<file path="config.mk">
export PLATFORM = asap7
export DESIGN_NAME = xblock_lsu
export DESIGN_NICKNAME = d
export VERILOG_FILES = /design/src/rtl/xblock_lsu_pkg.sv /design/src/rtl/xblock_lsu.sv
export SDC_FILE = /design/constraint.sdc
export NUM_CORES = 1
export LEC_CHECK = 0
export BUFFER_PORTS_ARGS = -buffer_cell BUFx3_ASAP7_75t_R
export CAP_MARGIN = 15
export CORE_UTILIZATION = 48
export CORNER = TC
export DETAILED_ROUTE_END_ITERATION = 16
export GPL_TIMING_DRIVEN = 0
export PLACE_DENSITY = 0.83
export SLEW_MARGIN = 0
export SYNTH_ARGS = -nofsm -noshare
export SYNTH_HDL_FRONTEND = slang
export SYNTH_SLANG_ARGS = --single-unit
</file>
<file path="constraint.sdc">
# times in ps, capacitances in fF
create_clock -name clk -period 330 [get_ports clk]
set_input_delay 66 -clock clk [delete_from_list [all_inputs] [get_ports clk]]
set_output_delay 66 -clock clk [all_outputs]
set_load 1 [all_outputs]
</file>
<file path="src/rtl/xblock_lsu_pkg.sv">
// Shared encodings for the X-block datapath.
//   cu_state_t  : compute-unit state, also used by xblock_rf, PC and scheduler
//   lsu_state_t : load/store unit state as exposed on lsu_state
package xblock_lsu_pkg;

  typedef enum logic [3:0] {
    CU_IDLE      = 4'd0,
    CU_FETCH     = 4'd1,
    CU_DECODE    = 4'd2,
    CU_REQ       = 4'd3,
    CU_WAIT      = 4'd4,
    CU_EXECUTE   = 4'd5,
    CU_WRITEBACK = 4'd6,
    CU_DONE      = 4'd7
  } cu_state_t;

  typedef enum logic [1:0] {
    LSU_IDLE       = 2'd0,
    LSU_REQUESTING = 2'd1,
    LSU_WAITING    = 2'd2,
    LSU_DONE       = 2'd3
  } lsu_state_t;

endpackage

</file>
<file path="src/rtl/xblock_lsu.sv">
// Per-X-block load/store unit. Launches one data-memory read (LDR) or write
// (STR) per instruction when the compute unit is in REQ, runs a valid/ready
// handshake with the memory arbiter and holds the loaded value for the
// register file's writeback.
//
// Ports:
//   clk, reset        clock, asynchronous active-high reset
//   lsu_enable        X-block active; gates new launches only
//   cu_state          compute-unit state (cu_state_t encoding)
//   is_read/is_write  decoded LDR / STR (read wins if both set)
//   rimm_data         address operand (low ADDR_WIDTH bits used)
//   rs2_data          store data
//   mem_read_*        read request channel (valid/addr out, ready/data in)
//   mem_write_*       write request channel (valid/addr/data out, ready in)
//   lsu_state         current LSU state (lsu_state_t encoding)
//   lsu_load_data     last loaded value
// All outputs are registered.
module xblock_lsu
  import xblock_lsu_pkg::*;
#(
  parameter int DATA_WIDTH = 16,
  parameter int ADDR_WIDTH = 8
) (
  input  logic                  clk,
  input  logic                  reset,
  input  logic                  lsu_enable,
  input  logic [3:0]            cu_state,
  input  logic                  is_read,
  input  logic                  is_write,
  input  logic [DATA_WIDTH-1:0] rimm_data,
  input  logic [DATA_WIDTH-1:0] rs2_data,
  output logic                  mem_read_valid,
  output logic [ADDR_WIDTH-1:0] mem_read_addr,
  input  logic                  mem_read_ready,
  input  logic [DATA_WIDTH-1:0] mem_read_data,
  output logic                  mem_write_valid,
  output logic [ADDR_WIDTH-1:0] mem_write_addr,
  output logic [DATA_WIDTH-1:0] mem_write_data,
  input  logic                  mem_write_ready,
  output logic [1:0]            lsu_state,
  output logic [DATA_WIDTH-1:0] lsu_load_data
);

  lsu_state_t            state_q, state_d;
  logic [ADDR_WIDTH-1:0] addr_q, addr_d;
  logic [DATA_WIDTH-1:0] data_q, data_d;
  logic                  op_rd_q, op_rd_d;

  logic                  rvalid_d, wvalid_d;
  logic [ADDR_WIDTH-1:0] raddr_d, waddr_d;
  logic [DATA_WIDTH-1:0] wdata_d, load_d;

  // Address operand is wider than the memory address; upper bits are ignored.
  logic unused_rimm_hi;
  assign unused_rimm_hi = ^rimm_data[DATA_WIDTH-1:ADDR_WIDTH];

  always_ff @(posedge clk or posedge reset) begin
    if (reset) begin
      state_q         <= LSU_IDLE;
      addr_q          <= '0;
      data_q          <= '0;
      op_rd_q         <= 1'b0;
      mem_read_valid  <= 1'b0;
      mem_read_addr   <= '0;
      mem_write_valid <= 1'b0;
      mem_write_addr  <= '0;
      mem_write_data  <= '0;
      lsu_load_data   <= '0;
    end else begin
      state_q         <= state_d;
      addr_q          <= addr_d;
      data_q          <= data_d;
      op_rd_q         <= op_rd_d;
      mem_read_valid  <= rvalid_d;
      mem_read_addr   <= raddr_d;
      mem_write_valid <= wvalid_d;
      mem_write_addr  <= waddr_d;
      mem_write_data  <= wdata_d;
      lsu_load_data   <= load_d;
    end
  end

  always_comb begin
    state_d  = state_q;
    addr_d   = addr_q;
    data_d   = data_q;
    op_rd_d  = op_rd_q;
    rvalid_d = mem_read_valid;
    raddr_d  = mem_read_addr;
    wvalid_d = mem_write_valid;
    waddr_d  = mem_write_addr;
    wdata_d  = mem_write_data;
    load_d   = lsu_load_data;

    case (state_q)
      LSU_IDLE: begin
        if (lsu_enable && (cu_state == CU_REQ) && (is_read || is_write)) begin
          addr_d  = rimm_data[ADDR_WIDTH-1:0];
          data_d  = rs2_data;
          op_rd_d = is_read;  // read wins when both are decoded
          state_d = LSU_REQUESTING;
        end
      end
      LSU_REQUESTING: begin
        if (op_rd_q) begin
          rvalid_d = 1'b1;
          raddr_d  = addr_q;
        end else begin
          wvalid_d = 1'b1;
          waddr_d  = addr_q;
          wdata_d  = data_q;
        end
        state_d = LSU_WAITING;
      end
      LSU_WAITING: begin
        if (mem_read_valid && mem_read_ready) begin
          load_d   = mem_read_data;
          rvalid_d = 1'b0;
          state_d  = LSU_DONE;
        end else if (mem_write_valid && mem_write_ready) begin
          wvalid_d = 1'b0;
          state_d  = LSU_DONE;
        end
      end
      LSU_DONE: begin
        if (cu_state == CU_WRITEBACK) state_d = LSU_IDLE;
      end
      default: state_d = LSU_IDLE;
    endcase
  end

  assign lsu_state = state_q;

endmodule

</file>
======== Word-level counts from Yosys, hierarchy flattened ========
Index checks and enable logic that the tools add are counted.
operators by class
  equality and inequality tests ........... 13
  multiplexer cells ....................... 12
  bitwise logic cells ..................... 1
  reduce and logical (&&, ||, !) cells .... 14
operators with widths
  kind                count
  $ne 2x2->1 const B  7
  $mux 2              4
  $pmux 2 s4          1
  $reduce_and 2->1    4
  $reduce_and 3->1    2
  $mux 1              5
  $eq 2x2->1 const B  2
  $eq 4x2->1 const B  1
  $eq 4x3->1 const B  1
  $logic_and 1x1->1   4
  $pmux 1 s2          2
  $reduce_and 4->1    1
  $ne 3x3->1 const B  1
  $eq 2x1->1 const B  1
  $logic_not 2->1     1
  $reduce_bool 2->1   1
  $logic_or 1x1->1    1
  $not 1->1           1
storage, ports and cells
  register bits after elaboration ......... 77
  input bits .............................. 59
  output and inout bits ................... 52
  logic and storage cells ................. 50

======== Logic depth before layout (Yosys ltp) ========
Gate-level depths: netlist (run 1).
  depth in word-level cells ............... 5
  gate-level depth with buffers ........... 7
  depth with buffers taken out ............ 4

======== Worst setup path after synthesis (run 1) ========
No wires, ideal clock.
  kind .................................... register to register
  from .................................... register state_q[0], in the netlist lsu_state[0]
  to ...................................... register lsu_load_data[0]
  library setup time ...................... 18.8 ps
  data arrival time ....................... 210.0 ps
  slack ................................... 101.2 ps
  stages on the path, launching flop included .. 8
  path buffers ............................ 3
  period minus slack after synthesis ...... 228.8 ps
  path through ............................ DFFASRHQNx1 BUFx12f INVx8 OR4x1 BUFx6f BUFx12f NAND2x1 OA21x2
on the way
  longest elaborated chain between the ends .. 2
ends and longest elaborated chain
  element                            RTL line          RTL
  start, declared                    xblock_lsu.sv:44  lsu_state_t state_q, state_d;
  start signal, assigned             xblock_lsu.sv:70  state_q <= state_d;
  $eq 2x2->1                         xblock_lsu.sv:95  case (state_q)
  $reduce_and 2->1 (no source line)  --
  end signal, assigned               xblock_lsu.sv:79  lsu_load_data <= load_d;
  end, declared                      xblock_lsu.sv:41  output logic [DATA_WIDTH-1:0] lsu_load_data
Every way passes these cells.
A chain may end at the register's enable or synchronous reset.

======== Worst setup path after layout (run 1) ========
  from .................................... register state_q[1], in the netlist lsu_state[1]
  to ...................................... output lsu_state[1]
RTL lines
  element        RTL line          RTL
  end, declared  xblock_lsu.sv:40  output logic [1:0] lsu_state,
No word-level cell between the ends.

==> results of run 1 <==
-- final cells by class --
| type | instances | area (sq um) | area share |
|---|---|---|---|
| tie | 77 | 3.37 | 0.0494 |
| clock inverter | 3 | 0.233 | 0.00342 |
| buffer | 21 | 2.45 | 0.0359 |
| timing repair buffer | 104 | 9.51 | 0.139 |
| tap | 76 | 2.22 | 0.0325 |
| multi-input combinational | 165 | 16.4 | 0.240 |
| clock buffer | 13 | 1.15 | 0.0169 |
| inverter | 82 | 3.70 | 0.0543 |
| sequential | 77 | 29.2 | 0.428 |
-- logic make-up after synthesis --
logic type,count (synthesis),share of synthesized area
other,1,0.000846
DFF,77,0.564
buffers and inverters,103,0.119
and+or+nand+nor,85,0.157
AOI/OAI and AO/OA,80,0.160
-- sequential cells by signal, indices dropped and copies added (netlist names) --
signal	cells
data_q	16
lsu_load_data	16
mem_write_data	16
addr_q	8
mem_read_addr	8
mem_write_addr	8
lsu_state	2
mem_read_valid	1
mem_write_valid	1
op_rd_q	1
-- cell usage after synthesis (all sizes together) --
| library cell | number |
|---|---|
| OAI22 | 1 |
| DFFASRHQN | 77 |
| OAI21 | 1 |
| AND3 | 3 |
| OA21 | 74 |
| AO21 | 2 |
| OR4 | 28 |
| BUF | 21 |
| NOR3 | 1 |
| OR3 | 1 |
| OA211 | 1 |
| AND2 | 1 |
| NAND2 | 50 |
| NOR2 | 1 |
| INV | 82 |
| TIEHI | 1 |
| AO221 | 1 |
-- worst register-to-register path, stage delays in order, from the launching register on --
cell,delay [ps]
DFFASRHQNx1,73
BUFx12f,28
INVx8,9
AND3x1,30
BUFx3,36
BUFx4f,35
OA21x2,26
-- power groups by stage --
stage | logic, mW | registers, mW | clock network, mW
finish | 0.437 | 0.442 | 0.149
CTS | 0.443 | 0.442 | 0.152
detailed placement | 0.440 | 0.451 | 0
global route | 0.463 | 0.447 | 0.160
floorplan | 0.265 | 0.446 | 0
global placement | 0.433 | 0.450 | 0
-- through the flow --
step           cell area, sq um  hold WS, ps  power, mW
2_1_floorplan              55.1         58.7      0.711
3_3_place_gp               66.2         60.4      0.883
5_1_grt                    68.2         7.86       1.07
4_1_cts                    68.2         13.2       1.04
3_5_place_dp               66.8         61.9      0.892
6_report                   68.2         17.0       1.03
-- worst max-delay path by stage --
stage / startpoint / to / slack [ps] / depth (start not counted)
2_1_floorplan: reset / addr_q[0]$_DFFE_PP0P_ / 64 / 1
3_3_place_gp: reset / data_q[0]$_DFFE_PP0P_ / -4 / 2
3_5_place_dp: cu_state[1] / data_q[1]$_DFFE_PP0P_ / 74 / 7
4_1_cts: lsu_state[1]$_DFFE_PP0P_ / lsu_state[1] / 48 / 2
5_1_grt: lsu_state[1]$_DFFE_PP0P_ / lsu_state[1] / 37 / 2
6_report: lsu_state[1]$_DFFE_PP0P_ / lsu_state[1] / 50 / 2
-- metal layers --
metal | up-vias | wire [microns] | track usage | part of all wire
M6 | 0 | 0 | 0 | 0
M7 | - | 0 | 0 | 0
M3 | 266 | 497 | 0.168 | 0.47
M1 | 1386 | - | - | -
M2 | 2006 | 379 | 0.200 | 0.36
M4 | 56 | 125 | 0.0305 | 0.12
M5 | 0 | 54 | 0.0346 | 0.051
==> impl_metrics.yaml, run 1 <==
route:
  routedWlPerCell_microns: 1.71
  drtIter0Drc: 86
  firstDrtPassIters: 3
  drc_errors: 0
  via_per_inst: 6.01
  vias: 3714
  postRouteAntennaNets: 0
  wl_microns: 1060
cells_and_area:
  antennaDiodeCount: 0
  area_growth_pct: 31.8
  fin_nets: 596
  fillers: 566
  mostFrequentLayoutCells: "BUFx3 (109), INVx1 (80), DFFASRHQNx1 (77), TIEHIx1 (77), OA21x2 (74)"
  post_route_cells_drive_above_1_share: 0.408
  fin_cells: 618
  final_core_util: 0.644
  final_common_cell: "BUFx3"
clock_tree:
  clockBufferDepth: 2
  root_buffer: "BUFx2"
  cts_hold_buf: 0
  cts_setup_buffers: 0
  cts_resized: 0
  htreeDepth: 3
  cts.clk_slew.worst_paths_ps: 36
  cts_tree: "done"
  clock_latency_ps: 64
  cts_made_buffers: 9
  cts_sinks: 77
global_route:
  grt_pass1_wl_microns: 1700
  grt_pass1_vias: 3601
  track_usage: 0.0876
  grt_overflow_total: 0
  grt_max_degree: 33
logic_synthesis:
  ys_types: 23
  synth_cells: 346
  synth_seq_area_share: 0.564
  yosysTopAreaCell: "DFFASRHQNx1"
  synth.area.top_cells: "DFFASRHQNx1 (56%), OA21x2 (15%), NAND2x1 (8.3%)"
  syn_area_per_cell_sq_um: 0.150
  ys_seq_elements: 77
  yosys.area.top_type_share: 0.564
  yosysWarningCount: 1
  netlist_area_sq_um: 51.7
setup_path:
  crit_type: "flip-flop to output port"
  cp_slowest_cell: "DFFASRHQNx1"
  cp_top_family: "flip-flops"
  reg2reg_to: "mem_write_data[12]$_DFFE_PP0P_"
  cp_num_buf_inv: 2
  path_cells: "INVx1, BUFx3"
  worst_r2r_startpoint: "lsu_state[0]$_DFFE_PP0P_"
  startpoint_type: "flip-flop"
  r2r_slack_ps: 78
  cp_max_fo: 6
  worstRegToRegCells: 6
  cp.arrival_ps: 214
  critical-path-max-stage-delay_ps: 88
  cp-end-kind: "output port"
  cp_data_required_time_ps: 264
sta:
  setup-violations-final: 0
  finalCritPeriodShare: 0.847
  fmax_mhz: 3580
  max_slew_margin: 0.602
  drv_slew: 0
  worst_slew_pin_slew_ps: 127
  setup-tns-final_ps: 0
  setup_slack_ps: 50.4
  rsz0062_at_grt: "no"
  hold_viol: 0
  finClkSkew_ps: 5.50
  period_needed_ps: 280
power_and_ir_drop:
  power_switching_uw: 318
  p_leak_nw: 51.3
  powerDensity_nw_per_um2: 15100
  switching_share: 0.309
  seqPwrFrac: 0.430
  p_clk_frac: 0.145
  pwr-share-comb: 0.425
  vdd_drop_max_v: 0.00677
  internal_power_uw: 710
floorplanning:
  ios: 111
  core_sq_um: 106
  die_w_microns: 12.4
  die-area_sq_um: 153
  std_cell_rows: 38
  initial_core_util: 0.489
  die_h_microns: 12.4
hold_path:
  worstHoldEndpoint: "lsu_load_data[2]$_DFFE_PP0P_"
  worstHoldPathType: "input port to flip-flop"
  hp-start: "mem_read_data[2]"
  whs_path_depth: 2
run:
  drv_cap: 0
placed_design:
  port_buffers: 102
  dpl.hpwl_microns: 816
  place.gp.congestion: 0.539
  dp_slack_ps: 74.4
  dp.cells: 602
run_status:
  status: "complete, no violations"
(Power assumes the default switching activity.)
==> inputs of run 2 (changes only) <==
Clock period 330 ps to 270 ps, I/O delays scaled along.
==> run 2 against run 1 <==
  * Flip-flop and latch count unchanged
  * Critical path depth increased by 4
  * First-iteration DRC count increased by 2.3%
  * Critical endpoint is now mem_write_data[12]$_DFFE_PP0P_
  * Largest cell class unchanged
==> impl_metrics.yaml, run 2 (synthesized netlist as in run 1, its figures left out) <==
cells_and_area:
  antennaDiodeCount: 0
  final_common_cell: "BUFx3"
  area_growth_pct: 34.1
  fillers: 554
  top_regs: "data_q: 16 flops, lsu_load_data: 16 flops, mem_write_data: 16 flops"
  fin_cells: 634
  post_route_cells_drive_above_1_share: 0.425
  mostFrequentLayoutCells: "BUFx3 (110), INVx1 (80), DFFASRHQNx1 (77), TIEHIx1 (77), OA21x2 (74)"
  multi_input_area_sq_um: 16.4
  seqCellArea_sq_um: 29.2
  fin_nets: 612
route:
  postRouteAntennaNets: 0
  wl_microns: 1080
  routedWlPerCell_microns: 1.70
  drc_errors: 0
  via_per_inst: 5.97
  firstDrtPassIters: 3
  drtIter0Drc: 88
  vias: 3782
clock_tree:
  cts_resized: 0
  clockBufferDepth: 2
  clock_latency_ps: 63
  htreeDepth: 3
  cts_made_buffers: 9
  cts_tree: "done"
  root_buffer: "BUFx2"
  cts.clk_slew.worst_paths_ps: 35
  cts_sinks: 77
placed_design:
  place.gp.congestion: 0.539
  dp.cells: 602
  port_buffers: 102
  dpl.hpwl_microns: 816
  dp_slack_ps: 26.4
sta:
  whs_ps: 7.23
  hold_viol: 0
  max_slew_margin: 0.601
  worst_slew_pin_slew_ps: 128
  drv_slew: 0
  setup-violations-final: 0
  period_needed_ps: 251
  finClkSkew_ps: 5.47
  fmax_mhz: 3980
  finalCritPeriodShare: 0.930
  rsz0062_at_grt: "no"
  setup_slack_ps: 18.9
setup_path:
  cp_slowest_cell: "DFFASRHQNx1"
  cp-end-kind: "flip-flop"
  startpoint_type: "flip-flop"
  cp_max_fo: 10
  path_cells: "BUFx12f, INVx8, AND3x1, BUFx3, BUFx4f, OA21x2"
  cp.arrival_ps: 298
  crit_type: "flip-flop to flip-flop"
  cp_data_required_time_ps: 317
  worst_r2r_startpoint: "lsu_state[0]$_DFFE_PP0P_"
  critical-path-max-stage-delay_ps: 73
  r2r_slack_ps: 19
  startpoint: "lsu_state[0]$_DFFE_PP0P_"
  crit_end: "mem_write_data[12]$_DFFE_PP0P_"
  worstRegToRegCells: 6
  reg2reg_to: "mem_write_data[12]$_DFFE_PP0P_"
floorplanning:
  std_cell_rows: 38
  die_h_microns: 12.4
  initial_core_util: 0.489
  die_w_microns: 12.4
  core_sq_um: 106
  ios: 111
  die-area_sq_um: 153
global_route:
  grt_pass1_vias: 3604
  track_usage: 0.0877
  grt_pass1_wl_microns: 1700
  grt_max_degree: 33
  grt_overflow_total: 0
run_status:
  status: "complete, no violations"
run:
  drv_cap: 0
hold_path:
  hp-start: "mem_read_data[15]"
  worstHoldPathType: "input port to flip-flop"
power_and_ir_drop:
  p_leak_nw: 52.5
  powerDensity_nw_per_um2: 18200
  vdd_drop_max_v: 0.00813
## run 2: cell types whose count changed in the layout (fill, tap and decap cells not counted), sizes merged
cell / delta
BUF: +16
## run 2: area by class of cell
cell class | instances | share of cell area
Clock inverter | 3 | 0.00336
Tap cell | 76 | 0.0320
Inverter | 82 | 0.0534
Clock buffer | 13 | 0.0166
Buffer | 21 | 0.0353
Tie cell | 77 | 0.0486
Multi-Input combinational cell | 165 | 0.236
Timing Repair Buffer | 120 | 0.154
Sequential cell | 77 | 0.421
## run 2: how the worst min path moves through the flow
stage	depth (start not counted)	to	slack (ps)
6_report	2	lsu_load_data[15]$_DFFE_PP0P_	7
5_1_grt	2	lsu_load_data[15]$_DFFE_PP0P_	2
4_1_cts	2	lsu_load_data[2]$_DFFE_PP0P_	1
3_5_place_dp	1	mem_write_valid$_DFFE_PP0P_	62
3_3_place_gp	1	mem_write_valid$_DFFE_PP0P_	60
2_1_floorplan	1	mem_write_valid$_DFFE_PP0P_	59
## run 2: power breakdown
group	switching (mW)	total [mW]	internal (mW)	leakage, nW
Combinational	0.218	0.542	0.323	37.9
Sequential	0.0607	0.539	0.479	13.2
Clock	0.112	0.182	0.0700	1.48
Total	0.391	1.26	0.872	52.5
## run 2: worst max-delay path, delay by kind of cell (launching register included)
kind / cells / cell delay (ps)
buffers and inverters: 4 / 103
AO/OA/AOI/OAI: 1 / 24
flip-flops: 1 / 73
AND/OR/NAND/NOR: 1 / 30
## run 2: through the flow
stage	cell area [sq um]	setup TNS (ps)	util	total power [mW]
2_1_floorplan	55.1	0	-	0.869
3_3_place_gp	66.2	-3824	0.626	1.08
3_5_place_dp	66.8	0	0.631	1.09
4_1_cts	68.3	0	0.645	1.27
5_1_grt	69.4	0	0.655	1.31
6_report	69.4	0	0.655	1.26
## run 2: repair_timing
action / 4_1_cts / 5_1_grt
endpoints found under the setup margin: 1 / 0
hold buffers: 0 / 15
endpoints found under the hold margin: 0 / 15
setup buffers: 1 / 0
## run 2: routing by layer
metal	track usage	vias to the layer above	wire, microns
M7	0	-	0
M6	0	0	0
M5	0.0346	0	52
M4	0.0305	58	128
M3	0.169	284	513
M2	0.201	2022	383
M1	-	1418	-
